### src/rtl/seg7_scan_capture_if.sv
// Bus bundle for the 7-segment scan capture block.
// The display-side driver owns seg_in/dig_sel.
// The capture block owns the recovered frame outputs.
interface seg7_scan_capture_if #(
  parameter int DIGITS = 4
) ();

  logic [6:0]          seg_in;
  logic [DIGITS-1:0]   dig_sel;
  logic [4*DIGITS-1:0] bcd_out;
  logic [DIGITS-1:0]   digit_err;
  logic                frame_valid;
  logic                busy;

  modport master (
    output seg_in,
    output dig_sel,
    input  bcd_out,
    input  digit_err,
    input  frame_valid,
    input  busy
  );

  modport slave (
    input  seg_in,
    input  dig_sel,
    output bcd_out,
    output digit_err,
    output frame_valid,
    output busy
  );

endinterface

### src/rtl/seg7_scan_capture.sv
// Receive side of a multiplexed 7-segment display.
// Watches the segment bus and the one-hot digit strobe, and recovers the BCD
// value shown on each position. A position is captured only after its pattern
// has held steady for STABLE_CYCLES samples. Once every position has been
// captured, the whole frame is published with a one-cycle frame_valid pulse.
module seg7_scan_capture #(
  parameter int DIGITS        = 4,
  parameter int STABLE_CYCLES = 3
) (
  input  logic              clk,
  input  logic              rst,
  seg7_scan_capture_if.slave bus
);

  typedef enum logic [1:0] {
    WAIT,
    TRACK,
    HELD
  } state_t;

  localparam int            CW       = $clog2(STABLE_CYCLES + 1);
  localparam logic [CW-1:0] CNT_MAX  = CW'(STABLE_CYCLES);
  localparam logic [CW-1:0] CNT_ONE  = CW'(1);
  localparam bit            SINGLE   = (STABLE_CYCLES == 1);

  state_t              state;
  state_t              state_next;
  logic [CW-1:0]       cnt;
  logic [CW-1:0]       cnt_next;
  logic [6:0]          stored_seg;
  logic [DIGITS-1:0]   stored_sel;
  logic                load;
  logic                capture;
  logic                sample_valid;
  logic                sample_same;
  logic                commit;
  logic [3:0]          dec_val;
  logic                dec_err;
  logic [DIGITS-1:0]   captured_mask;
  logic [4*DIGITS-1:0] shadow;
  logic [DIGITS-1:0]   shadow_err;
  logic [4*DIGITS-1:0] bcd_q;
  logic [DIGITS-1:0]   err_q;
  logic                fv_q;

  // A sample is usable only when exactly one digit strobe is active.
  assign sample_valid = (bus.dig_sel != '0) &&
                        ((bus.dig_sel & (bus.dig_sel - DIGITS'(1))) == '0);
  assign sample_same  = sample_valid && (bus.seg_in == stored_seg) &&
                        (bus.dig_sel == stored_sel);
  assign commit       = &captured_mask;

  // Segment pattern to BCD; both common renderings of 7 and 9 are accepted.
  always_comb begin
    dec_val = 4'hE;
    dec_err = 1'b0;
    case (bus.seg_in)
      7'h3F:        dec_val = 4'h0;
      7'h06:        dec_val = 4'h1;
      7'h5B:        dec_val = 4'h2;
      7'h4F:        dec_val = 4'h3;
      7'h66:        dec_val = 4'h4;
      7'h6D:        dec_val = 4'h5;
      7'h7D:        dec_val = 4'h6;
      7'h07, 7'h27: dec_val = 4'h7;
      7'h7F:        dec_val = 4'h8;
      7'h6F, 7'h67: dec_val = 4'h9;
      7'h00:        dec_val = 4'hF;
      default: begin
        dec_val = 4'hE;
        dec_err = 1'b1;
      end
    endcase
  end

  // Stability tracker: decides when a held sample has been seen long enough.
  always_comb begin
    state_next = state;
    cnt_next   = cnt;
    load       = 1'b0;
    capture    = 1'b0;
    unique case (state)
      WAIT: begin
        if (sample_valid) begin
          load     = 1'b1;
          cnt_next = CNT_ONE;
          if (SINGLE) begin
            capture    = 1'b1;
            state_next = HELD;
          end else begin
            state_next = TRACK;
          end
        end else begin
          cnt_next = '0;
        end
      end
      TRACK: begin
        if (!sample_valid) begin
          state_next = WAIT;
          cnt_next   = '0;
        end else if (sample_same) begin
          if (cnt < CNT_MAX) begin
            cnt_next = cnt + CNT_ONE;
            if (cnt + CNT_ONE == CNT_MAX) begin
              capture    = 1'b1;
              state_next = HELD;
            end
          end
        end else begin
          load     = 1'b1;
          cnt_next = CNT_ONE;
          if (SINGLE) begin
            capture    = 1'b1;
            state_next = HELD;
          end else begin
            state_next = TRACK;
          end
        end
      end
      HELD: begin
        if (!sample_valid) begin
          state_next = WAIT;
          cnt_next   = '0;
        end else if (!sample_same) begin
          load     = 1'b1;
          cnt_next = CNT_ONE;
          if (SINGLE) begin
            capture    = 1'b1;
            state_next = HELD;
          end else begin
            state_next = TRACK;
          end
        end
      end
      default: begin
        state_next = WAIT;
        cnt_next   = '0;
      end
    endcase
  end

  // State, counter and the reference sample being tracked.
  always_ff @(posedge clk) begin
    if (rst) begin
      state      <= WAIT;
      cnt        <= '0;
      stored_seg <= '0;
      stored_sel <= '0;
    end else begin
      state <= state_next;
      cnt   <= cnt_next;
      if (load) begin
        stored_seg <= bus.seg_in;
        stored_sel <= bus.dig_sel;
      end
    end
  end

  // Shadow frame: the latest capture for each position wins.
  always_ff @(posedge clk) begin
    if (rst) begin
      shadow     <= '1;
      shadow_err <= '0;
    end else if (capture) begin
      for (int i = 0; i < DIGITS; i++) begin
        if (bus.dig_sel[i]) begin
          shadow[4*i +: 4] <= dec_val;
          shadow_err[i]    <= dec_err;
        end
      end
    end
  end

  // Frame publish: the old shadow is copied out, and a capture on the same edge starts the next frame.
  always_ff @(posedge clk) begin
    if (rst) begin
      captured_mask <= '0;
      bcd_q         <= '1;
      err_q         <= '0;
      fv_q          <= 1'b0;
    end else begin
      fv_q          <= commit;
      captured_mask <= (commit ? '0 : captured_mask) |
                       (capture ? bus.dig_sel : '0);
      if (commit) begin
        bcd_q <= shadow;
        err_q <= shadow_err;
      end
    end
  end

  assign bus.bcd_out     = bcd_q;
  assign bus.digit_err   = err_q;
  assign bus.frame_valid = fv_q;
  assign bus.busy        = |captured_mask;

endmodule

### src/flat_wrapper.sv
// flat-port wrapper written by rule: the top's interface ports become plain ports
module seg7_scan_capture_flat 
#(
  parameter int DIGITS        = 4,
  parameter int STABLE_CYCLES = 3
)
  (clk, rst, bus_seg_in, bus_dig_sel, bus_bcd_out, bus_digit_err, bus_frame_valid, bus_busy);
  seg7_scan_capture_if #(.DIGITS(DIGITS)) bus_i ();
  input  logic clk;
  input  logic rst;
  input wire logic [$bits(bus_i.seg_in)-1:0] bus_seg_in;
  input wire logic [$bits(bus_i.dig_sel)-1:0] bus_dig_sel;
  output wire logic [$bits(bus_i.bcd_out)-1:0] bus_bcd_out;
  output wire logic [$bits(bus_i.digit_err)-1:0] bus_digit_err;
  output wire logic [$bits(bus_i.frame_valid)-1:0] bus_frame_valid;
  output wire logic [$bits(bus_i.busy)-1:0] bus_busy;
  assign bus_i.seg_in = bus_seg_in;
  assign bus_i.dig_sel = bus_dig_sel;
  assign bus_bcd_out = bus_i.bcd_out;
  assign bus_digit_err = bus_i.digit_err;
  assign bus_frame_valid = bus_i.frame_valid;
  assign bus_busy = bus_i.busy;
  seg7_scan_capture #(.DIGITS(DIGITS), .STABLE_CYCLES(STABLE_CYCLES)) u_core (.clk(clk), .rst(rst), .bus(bus_i));
endmodule
### config.mk
export PLATFORM = asap7
export DESIGN_NAME = seg7_scan_capture_flat
export DESIGN_NICKNAME = d
export VERILOG_FILES = /design/src/rtl/seg7_scan_capture_if.sv /design/src/rtl/seg7_scan_capture.sv /design/src/flat_wrapper.sv
export SDC_FILE = /design/constraint.sdc
export NUM_CORES = 1
export LEC_CHECK = 0
export CAP_MARGIN = 25
export CORE_UTILIZATION = 60
export CORNER = BC
export DETAILED_ROUTE_END_ITERATION = 8
export DONT_BUFFER_PORTS = 1
export PLACE_DENSITY_LB_ADDON = 0.1
export SLEW_MARGIN = 20
export SYNTH_ARGS = -nofsm -noshare
export SYNTH_HDL_FRONTEND = slang
export SYNTH_SLANG_ARGS = --single-unit
### constraint.sdc
# times in ps, capacitances in fF
create_clock -name clk -period 230 [get_ports clk]
set_input_delay 23 -clock clk [delete_from_list [all_inputs] [get_ports clk]]
set_output_delay 23 -clock clk [all_outputs]
set_load 1 [all_outputs]
==> impl_metrics.py, run 1 <==
metrics = {
    "finish": {
        "finalNetCount": 375,
        "multi_input_area_um2": 24.7,
        "nFillCells": 386,
        "syn2layout_area_growth_pct": 7.01,
        "antenna-diode-count": 0,
        "utilization_pct": 65.5,
        "drive_above_1_share_pct": 27.5,
        "regArea_um2": 17.5,
    },
    "global_route": {
        "global_route.usage.m3_pct": 17.9,
        "gr-usage-m2_pct": 20.5,
        "grt_max_degree": 29,
        "grt_first_pass_wirelength_um": 1330,
        "grt_use_total_pct": 9.06,
        "globalRoute.busiestLayer": "M2",
        "globalRouteOverflowTotal": 0,
        "groute.layer.m4.usage_pct": 2.73,
        "first_global_vias": 2857,
    },
    "routing": {
        "postRouteAntennaNets": 0,
        "post_drt_wl_per_cell_um": 1.86,
        "via_cell_ratio": 7.00,
        "routed_wl_um": 802,
        "drt-initial-drc-count": 51,
        "drt-pass1-iter-count": 4,
        "route.detailed.drc": 0,
        "dr_total_vias": 3019,
    },
    "yosys": {
        "synth_top_area_share_pct": 38.1,
        "yosysSeqAreaShare_pct": 38.1,
        "netlist-cell-type-count": 30,
        "nets_in_the_synthesized_netlist": 368,
        "ys_top_cells_by_area": "DFFHQNx1_ASAP7_75t_R (38%), NAND2x1_ASAP7_75t_R (10%), AND2x2_ASAP7_75t_R (6.1%)",
        "post-synth-top-area-cell": "DFFHQNx1_ASAP7_75t_R",
        "synth_most_common_cell": "DFFHQNx1_ASAP7_75t_R",
        "postSynthCellCount": 355,
        "ys.warnings.count": 1,
        "synth_seq_cells": 60,
        "postSynth.asyncResetShare_pct": 0,
        "top_flip_flop_cell_by_instance_count_after_synthesis": "DFFHQNx1_ASAP7_75t_R",
        "synth_area_um2": 46.0,
        "leading_cell_types_by_count_after_synthesis": "DFFHQNx1_ASAP7_75t_R (60), NAND2x1_ASAP7_75t_R (53), INVx1_ASAP7_75t_R (42)",
        "syn-mean-instance-area_um2": 0.129,
    },
    "setup_path": {
        "path_max_fanout": 5,
        "critPathKind": "reg2reg",
        "timing.critical_path.required_ps": 263,
        "timing.critical_path.arrival_ps": 251,
        "worst_r2r_path_depth": 6,
        "timing.critical_path.from_type": "register",
        "reg2reg_from": "u_core.stored_seg[0]$_SDFFE_PP0P_",
        "worstSetupEndpointType": "register",
        "timing.reg2reg.setup_slack_ps": 12,
        "worstReg2RegEnd": "u_core.shadow[6]$_SDFFE_PP1P_",
    },
    "status": {
        "status": "completed",
    },
    "pwr": {
        "cellPowerDensity_mw_per_mm2": 17200,
        "power.leakage_nw": 31.6,
        "vdd_ir_drop_max_mv": 4.98,
    },
    "floorplan": {
        "initial_cell_density_of_the_core_pct": 61.2,
        "core_region_area_um2": 75.1,
        "dieHeight_um": 10.8,
        "floorplan.die.width_um": 10.8,
        "rows": 32,
        "design.die.area_um2": 116,
        "pin_count": 35,
    },
    "timing": {
        "final_critical_period_ps": 218,
        "setup_tns_ps": 0,
        "timing.final.crit_share_pct": 95.0,
        "setup_violations": 0,
        "slew_viol_final": 0,
        "worst_slew_margin_rel_pct": 59.8,
        "tightestPinTransition_ps": 128,
        "grt_setup_unrepaired": "no",
        "finalClockSkew_ps": 4.06,
        "hold_viol": 0,
        "timing.hold.ws_ps": 2.83,
        "fmax_mhz": 4580,
    },
    "place": {
        "detailedPlacementHpwl_um": 564,
        "io_buffers": 0,
        "finalWeightedCongestion": 0.527,
    },
    "min_path": {
        "hold-path-cell-count": 3,
        "timing.hold.worst.start": "bus_dig_sel[0]",
        "min_path_type": "in2reg",
        "worst_hold_path.endpoint": "u_core.stored_sel[3]$_SDFFE_PP0P_",
    },
    "job": {
        "max_cap_viol_count": 0,
    },
    "clock_tree": {
        "clk-insertion-delay-late_ps": 46,
        "cts_resized": 0,
        "number_of_h_tree_levels": 3,
        "clock_tree.root_cell": "BUFx2_ASAP7_75t_R",
        "tritoncts_num_sinks": 60,
        "cts.path.max_buffers": 2,
        "tritoncts_clock_tree": "done",
        "cts_made_buffers": 9,
        "worst_setup_hold_path_clk_slew_ps": 26,
    },
}
[logic make-up (layout without fill, tap and decap cells)]
group	after synthesis	count (layout)	share of synthesized area, %
buf+inv	62	74	8.18
flops	60	60	38.1
simple gates	149	149	30.8
compound gates	72	72	18.6
xor+xnor	12	12	4.41
[layout by cell type, fill, tap and decap left out, types with 11 or more instances in the layout]
master	count
AND3x1_ASAP7_75t_R	11
AND2x2_ASAP7_75t_R	32
DFFHQNx1_ASAP7_75t_R	60
BUFx2_ASAP7_75t_R	20
AO21x1_ASAP7_75t_R	28
OA21x2_ASAP7_75t_R	12
NAND2x1_ASAP7_75t_R	53
AND4x1_ASAP7_75t_R	11
AOI221x1_ASAP7_75t_R	11
INVx1_ASAP7_75t_R	42
[power breakdown]
group / internal (W) / total [W] / leakage [nW] / switching (W)
clock network: 0.000206 / 0.000366 / 1.71 / 0.000160
registers: 0.000400 / 0.000408 / 8.54 / 0.00000749
logic: 0.0000329 / 0.0000718 / 21.4 / 0.0000389
[registers in the layout, summed over array words and instances, names as in the netlist]
register                count
u_core.bus.bcd_out         16
u_core.shadow              16
u_core.stored_seg           7
u_core.bus.digit_err        4
u_core.captured_mask        4
u_core.shadow_err           4
u_core.stored_sel           4
u_core.cnt                  2
u_core.state                2
u_core.bus.frame_valid      1
[routing by layer]
| metal | up-vias | routed length [µm] |
|---|---|---|
| M5 | 0 | 28 |
| M7 | - | 0 |
| M3 | 156 | 388 |
| M1 | 1203 | - |
| M4 | 30 | 67 |
| M6 | 0 | 0 |
| M2 | 1630 | 317 |
[worst max-delay path by stage]
stage                                             end  slack (ps)  depth (start not counted)                               from
detailed placement  u_core.shadow_err[1]$_SDFFE_PP0P_          15                          6  u_core.stored_seg[4]$_SDFFE_PP0P_
global route            u_core.shadow[6]$_SDFFE_PP1P_           7                          6  u_core.stored_seg[4]$_SDFFE_PP0P_
CTS                     u_core.shadow[6]$_SDFFE_PP1P_          12                          6  u_core.stored_seg[0]$_SDFFE_PP0P_
global placement    u_core.shadow_err[1]$_SDFFE_PP0P_          16                          6  u_core.stored_seg[4]$_SDFFE_PP0P_
floorplan           u_core.shadow_err[3]$_SDFFE_PP0P_          21                          6  u_core.stored_seg[4]$_SDFFE_PP0P_
finish                  u_core.shadow[6]$_SDFFE_PP1P_          12                          6  u_core.stored_seg[0]$_SDFFE_PP0P_
[what timing repair did]
| action | CTS | global route |
|---|---|---|
| hold endpoints to repair | 28 | 1 |
| setup buffers | 0 | 0 |
| hold buffers | 10 | 1 |
[final cells by class]
class / instances / area share (%)
clock inverters: 3 / 0.504
repair buffers: 16 / 2.52
multi-input cells: 233 / 50.2
flip-flops and latches: 60 / 35.6
inverters: 42 / 3.73
well taps: 64 / 3.79
clock buffers: 13 / 3.65
[critical path: stages (launching register included)]
cell and delay (ps):
DFFHQNx1_ASAP7_75t_R 45, XNOR2x2_ASAP7_75t_R 27, OR4x1_ASAP7_75t_R 32, OR3x2_ASAP7_75t_R 32, OR4x2_ASAP7_75t_R 41, AND2x2_ASAP7_75t_R 19
OAI21x1_ASAP7_75t_R 8
[per-stage QoR]
step	power (W)	setup slack [ps]	instances	instance area, µm²
floorplan	0.000497	21.1	355	46.0
global placement	0.000486	16.3	404	46.3
detailed placement	0.000487	14.6	404	46.3
CTS	0.000845	12.3	430	49.1
global route	0.000863	6.56	431	49.2
finish	0.000845	11.6	431	49.2
Note: power is estimated with default switching activity, not from simulation.
==> inputs of run 2 (changes only) <==
--- a/config.mk
+++ b/config.mk
@@ -10,7 +10,8 @@
 export CORNER = BC
 export DETAILED_ROUTE_END_ITERATION = 8
 export DONT_BUFFER_PORTS = 1
-export PLACE_DENSITY_LB_ADDON = 0.1
+export PLACE_DENSITY = 0.83
+export RECOVER_POWER = 25
 export SLEW_MARGIN = 20
 export SYNTH_ARGS = -nofsm -noshare
 export SYNTH_HDL_FRONTEND = slang
==> run 2 against run 1 <==
Net effect:
- sequential share of layout area decreased by 0.12 points
- combinational power rose by 1%
- critical path depth stayed put
- core utilization rose by 0.21 points
- non-clock buffer count unchanged
- power is 2.2% higher
- final cell count is the same
- clock power grew 5%
==> impl_metrics.py, run 2 (synthesized netlist as in run 1, its figures left out) <==
metrics = {
    "place": {
        "finalWeightedCongestion": 0.522,
        "setup_slack_at_placement_ps": 14.1,
        "detailedPlacementHpwl_um": 557,
        "io_buffers": 0,
    },
    "clock_tree": {
        "cts-hold-fix-buffers": 11,
        "cts.repair_timing.setup_buffer_count": 0,
        "cts.path.max_buffers": 2,
        "cts_made_buffers": 9,
        "worst_setup_hold_path_clk_slew_ps": 26,
        "tritoncts_clock_tree": "done",
        "cts_resized": 0,
        "number_of_h_tree_levels": 3,
        "tritoncts_num_sinks": 60,
        "clock_tree.root_cell": "BUFx2_ASAP7_75t_R",
        "clk-insertion-delay-late_ps": 46,
    },
    "timing": {
        "hold_viol": 0,
        "setup_tns_ps": 0,
        "timing.final.crit_share_pct": 95.7,
        "slew_viol_final": 0,
        "fmax_mhz": 4540,
        "final_critical_period_ps": 220,
        "timing.hold.ws_ps": 4.45,
        "timing.final.ws_setup_ps": 9.91,
        "grt_setup_unrepaired": "no",
        "setup_violations": 0,
        "tightestPinTransition_ps": 126,
        "finalClockSkew_ps": 3.35,
        "worst_slew_margin_rel_pct": 60.6,
    },
    "status": {
        "status": "completed",
    },
    "global_route": {
        "grt_use_total_pct": 8.86,
        "globalRouteOverflowTotal": 0,
        "first_global_vias": 2825,
        "grt_max_degree": 29,
        "grt_first_pass_wirelength_um": 1290,
    },
    "setup_path": {
        "timing.critical_path.required_ps": 263,
        "timing.critical_path.arrival_ps": 254,
        "critPathKind": "reg2reg",
        "cp_num_buf_inv": 0,
        "cp_slowest_stage_delay_ps": 47,
        "cell_at_the_slowest_stage_of_the_critical_path": "DFFHQNx1_ASAP7_75t_R",
        "timing.critical_path.from_type": "register",
        "cp_top_family": "simple AND/OR/NAND/NOR gates",
        "timing.critical_path.cells": "XNOR2x1 -> OR4x1 -> OR3x2 -> OR4x2 -> AND2x2 -> OAI21x1",
        "path_max_fanout": 5,
        "worstSetupEndpointType": "register",
    },
    "floorplan": {
        "core_region_area_um2": 75.1,
        "design.die.area_um2": 116,
        "pin_count": 35,
        "initial_cell_density_of_the_core_pct": 61.2,
        "floorplan.die.width_um": 10.8,
        "dieHeight_um": 10.8,
        "rows": 32,
    },
    "pwr": {
        "cellPowerDensity_mw_per_mm2": 17500,
        "power.leakage_nw": 31.7,
        "vdd_ir_drop_max_mv": 5.98,
    },
    "routing": {
        "via_cell_ratio": 6.98,
        "routed_wl_um": 781,
        "drt-initial-drc-count": 82,
        "post_drt_wl_per_cell_um": 1.81,
        "route.detailed.drc": 0,
        "postRouteAntennaNets": 0,
        "drt-pass1-iter-count": 4,
        "dr_total_vias": 3010,
    },
    "min_path": {
        "min_path_type": "in2reg",
    },
    "finish": {
        "antenna-diode-count": 0,
        "finalNetCount": 375,
        "most-common-layout-cells": "DFFHQNx1_ASAP7_75t_R (60), NAND2x1_ASAP7_75t_R (53), INVx1_ASAP7_75t_R (42), AND2x2_ASAP7_75t_R (32), AO21x1_ASAP7_75t_R (28)",
        "layout_commonest_cell": "DFFHQNx1_ASAP7_75t_R",
        "syn2layout_area_growth_pct": 7.36,
        "drive_above_1_share_pct": 27.5,
    },
    "job": {
        "max_cap_viol_count": 0,
    },
}
[run 2: cell count changes in the layout (fill, tap and decap cells not counted)]
cell,previous run,this run
INVx3_ASAP7_75t_R,2,1
BUFx2_ASAP7_75t_R,20,21
BUFx6f_ASAP7_75t_R,0,1
INVx5_ASAP7_75t_R,1,2
BUFx3_ASAP7_75t_R,5,3
BUFx24_ASAP7_75t_R,1,2
INVx6_ASAP7_75t_R,0,1
BUFx12_ASAP7_75t_R,3,1
[run 2: power by group]
part / internal (W) / switching [W] / total, W
Combinational: 0.0000336 / 0.0000391 / 0.0000727
Clock: 0.000211 / 0.000172 / 0.000383
Sequential: 0.000400 / 0.00000753 / 0.000408
[run 2: final timing paths]
| check | from | endpoint | slack [ps] | cells after the start |
|---|---|---|---|---|
| worst max-delay path | u_core.stored_seg[6]$_SDFFE_PP0P_ | u_core.shadow[6]$_SDFFE_PP1P_ | 10 | 6 |
| worst min-delay path | bus_dig_sel[2] | u_core.captured_mask[2]$_SDFF_PP0_ | 4 | 2 |
| worst max register to register | u_core.stored_seg[6]$_SDFFE_PP0P_ | u_core.shadow[6]$_SDFFE_PP1P_ | 10 | 6 |
| worst min register to register | u_core.stored_seg[4]$_SDFFE_PP0P_ | u_core.stored_seg[4]$_SDFFE_PP0P_ | 45 | 1 |
[run 2: per-stage QoR]
step	area (µm²)	std cells	utilization [%]	total power, W
6_report	49.4	431	65.7	0.000864
5_1_grt	49.4	431	65.7	0.000882
4_1_cts	49.3	430	65.6	0.000864
3_5_place_dp	46.3	403	61.7	0.000488
3_3_place_gp	46.3	403	61.7	0.000487
2_1_floorplan	46.0	355	-	0.000497
[run 2: area by class of cell]
cell class,instances,area (µm²)
Fill cell,394,25.8
Multi-Input combinational cell,233,24.7
Sequential cell,60,17.5
Clock inverter,4,0.394
Timing Repair Buffer,16,1.28
Inverter,42,1.84
Tap cell,64,1.87
Clock buffer,12,1.76
[run 2: worst reg2reg max path: cells and delay by family, from the launching register on]
kind	cells	stage delay, ps
xor+xnor	1	20
simple gates	4	131
flops	1	47
compound gates	1	9
[run 2: metal layers]
metal  share of wire [%]  global-route usage [%]  vias up  wire length, µm
M4                    10                    3.41       29               82
M7                     0                       0        -                0
M3                    48                    17.4      181              374
M2                    38                    19.6     1599              298
M1                     -                       -     1201                -
M5                   3.2                    3.02        0               25
M6                     0                       0        0                0
==> inputs of run 3 (changes only) <==
--- a/config.mk
+++ b/config.mk
@@ -11,7 +11,7 @@
 export DETAILED_ROUTE_END_ITERATION = 8
 export DONT_BUFFER_PORTS = 1
 export PLACE_DENSITY = 0.83
-export RECOVER_POWER = 25
+export RECOVER_POWER = 50
 export SLEW_MARGIN = 20
 export SYNTH_ARGS = -nofsm -noshare
 export SYNTH_HDL_FRONTEND = slang
==> run 3 against run 2 <==
Net effect:
- core utilization shrank 0.19 points
- wire length fell by 0.26%
- sequential share of layout area grew 0.11 points
- largest power group unchanged
- clock power barely moved
- clock-buffer cell count unchanged
- sequential cell count is the same
==> impl_metrics.py, run 3 (synthesized netlist as in run 1, its figures left out) <==
metrics = {
    "status": {
        "status": "completed",
    },
    "place": {
        "setup_slack_at_placement_ps": 14.1,
        "finalWeightedCongestion": 0.522,
        "detailedPlacementHpwl_um": 557,
        "io_buffers": 0,
    },
    "timing": {
        "fmax_mhz": 4560,
        "tightestPinTransition_ps": 125,
        "worst_slew_margin_rel_pct": 60.8,
        "grt_setup_unrepaired": "no",
        "setup_violations": 0,
        "setup_tns_ps": 0,
        "timing.final.ws_setup_ps": 10.6,
        "timing.final.crit_share_pct": 95.4,
        "slew_viol_final": 0,
        "finalClockSkew_ps": 3.63,
        "hold_viol": 0,
        "final_critical_period_ps": 219,
    },
    "routing": {
        "postRouteAntennaNets": 0,
        "drt-initial-drc-count": 76,
        "via_cell_ratio": 7.00,
        "dr_total_vias": 3017,
        "route.detailed.drc": 0,
        "routed_wl_um": 779,
        "drt-pass1-iter-count": 4,
        "post_drt_wl_per_cell_um": 1.81,
    },
    "clock_tree": {
        "cts.repair_timing.setup_buffer_count": 0,
        "tritoncts_clock_tree": "done",
        "tritoncts_num_sinks": 60,
        "clk-insertion-delay-late_ps": 46,
        "cts_made_buffers": 9,
        "clock_tree.root_cell": "BUFx2_ASAP7_75t_R",
        "number_of_h_tree_levels": 3,
        "cts.path.max_buffers": 2,
        "worst_setup_hold_path_clk_slew_ps": 27,
    },
    "finish": {
        "syn2layout_area_growth_pct": 7.04,
        "layout_commonest_cell": "DFFHQNx1_ASAP7_75t_R",
        "most-common-layout-cells": "DFFHQNx1_ASAP7_75t_R (60), NAND2x1_ASAP7_75t_R (53), INVx1_ASAP7_75t_R (42), AND2x2_ASAP7_75t_R (32), AO21x1_ASAP7_75t_R (28)",
        "antenna-diode-count": 0,
        "utilization_pct": 65.5,
        "drive_above_1_share_pct": 27.2,
        "finalNetCount": 375,
    },
    "job": {
        "max_cap_viol_count": 0,
    },
    "floorplan": {
        "initial_cell_density_of_the_core_pct": 61.2,
        "design.die.area_um2": 116,
        "dieHeight_um": 10.8,
        "floorplan.die.width_um": 10.8,
        "core_region_area_um2": 75.1,
        "rows": 32,
        "pin_count": 35,
    },
    "setup_path": {
        "timing.critical_path.from_type": "register",
        "critPathKind": "reg2reg",
        "timing.reg2reg.setup_slack_ps": 11,
        "worstReg2RegEnd": "u_core.shadow[5]$_SDFFE_PP1P_",
        "reg2reg_from": "u_core.stored_seg[0]$_SDFFE_PP0P_",
        "worstSetupEndpointType": "register",
        "path_max_fanout": 8,
        "worst_r2r_path_depth": 6,
        "timing.critical_path.required_ps": 269,
        "timing.critical_path.arrival_ps": 258,
        "endpoint": "u_core.shadow[5]$_SDFFE_PP1P_",
        "critPathLaunch": "u_core.stored_seg[0]$_SDFFE_PP0P_",
    },
    "global_route": {
        "grt_max_degree": 29,
        "grt_first_pass_wirelength_um": 1290,
        "grt_use_total_pct": 8.86,
        "first_global_vias": 2825,
        "globalRouteOverflowTotal": 0,
    },
    "min_path": {
        "min_path_type": "in2reg",
        "timing.hold.worst.start": "bus_dig_sel[2]",
    },
    "pwr": {
        "vdd_ir_drop_max_mv": 5.98,
        "power.leakage_nw": 31.7,
        "cellPowerDensity_mw_per_mm2": 17500,
    },
}
## run 3: changes by cell type in the layout (fill, tap and decap cells not counted)
| cell | before | now |
|---|---|---|
| NOR3x2_ASAP7_75t_R | 2 | 1 |
| BUFx3_ASAP7_75t_R | 3 | 2 |
| NOR3x1_ASAP7_75t_R | 2 | 3 |
| BUFx2_ASAP7_75t_R | 21 | 22 |
## run 3: per-stage QoR
step / instance area [µm²] / cells / power (W) / hold slack [ps]
floorplan: 46.0 / 355 / 0.000497 / 41.0
global route: 49.2 / 431 / 0.000881 / 1.04
detailed placement: 46.3 / 403 / 0.000488 / 20.3
global placement: 46.3 / 403 / 0.000487 / 20.1
finish: 49.2 / 431 / 0.000863 / 4.07
CTS: 49.3 / 430 / 0.000864 / 0.180
## run 3: layout make-up
type / count / area [µm²]
tap: 64 / 1.87
clock buffer: 12 / 1.76
inverter: 42 / 1.84
sequential: 60 / 17.5
clock inverter: 4 / 0.394
timing repair buffer: 16 / 1.27
multi-input combinational: 233 / 24.6
fill: 396 / 25.9
## run 3: worst min path at each step
stage	end	depth (start not counted)	slack [ps]
floorplan	u_core.stored_seg[0]$_SDFFE_PP0P_	2	41
global placement	u_core.state[0]$_SDFFE_PP0P_	1	20
detailed placement	u_core.state[0]$_SDFFE_PP0P_	1	20
CTS	u_core.stored_sel[3]$_SDFFE_PP0P_	3	0.2
global route	u_core.captured_mask[3]$_SDFF_PP0_	2	1
finish	u_core.captured_mask[2]$_SDFF_PP0_	2	4
## run 3: repair_timing
action | CTS | global route
endpoints found under the hold margin | 28 | 1
hold buffers | 11 | 1
gates resized for setup | 0 | 0
## run 3: power by group
group | internal (W) | leakage [nW] | switching, W
Sequential | 0.000400 | 8.54 | 0.00000753
Combinational | 0.0000336 | 21.3 | 0.0000381
Clock | 0.000211 | 1.84 | 0.000172
## run 3: routing by layer
| layer | up-vias | wire, µm | global-route usage [%] |
|---|---|---|---|
| M1 | 1201 | - | - |
| M2 | 1600 | 289 | 19.6 |
| M3 | 190 | 377 | 17.4 |
| M4 | 26 | 86 | 3.41 |
| M5 | 0 | 25 | 3.02 |
| M6 | 0 | 0 | 0 |
| M7 | - | 0 | 0 |
## run 3: critical path, stage by stage, from the launching register on
cell,delay (ps)
DFFHQNx1_ASAP7_75t_R,46
XNOR2x2_ASAP7_75t_R,27
OR4x1_ASAP7_75t_R,27
NOR3x1_ASAP7_75t_R,27
AND4x1_ASAP7_75t_R,47
OR3x1_ASAP7_75t_R,19
OA21x2_ASAP7_75t_R,16
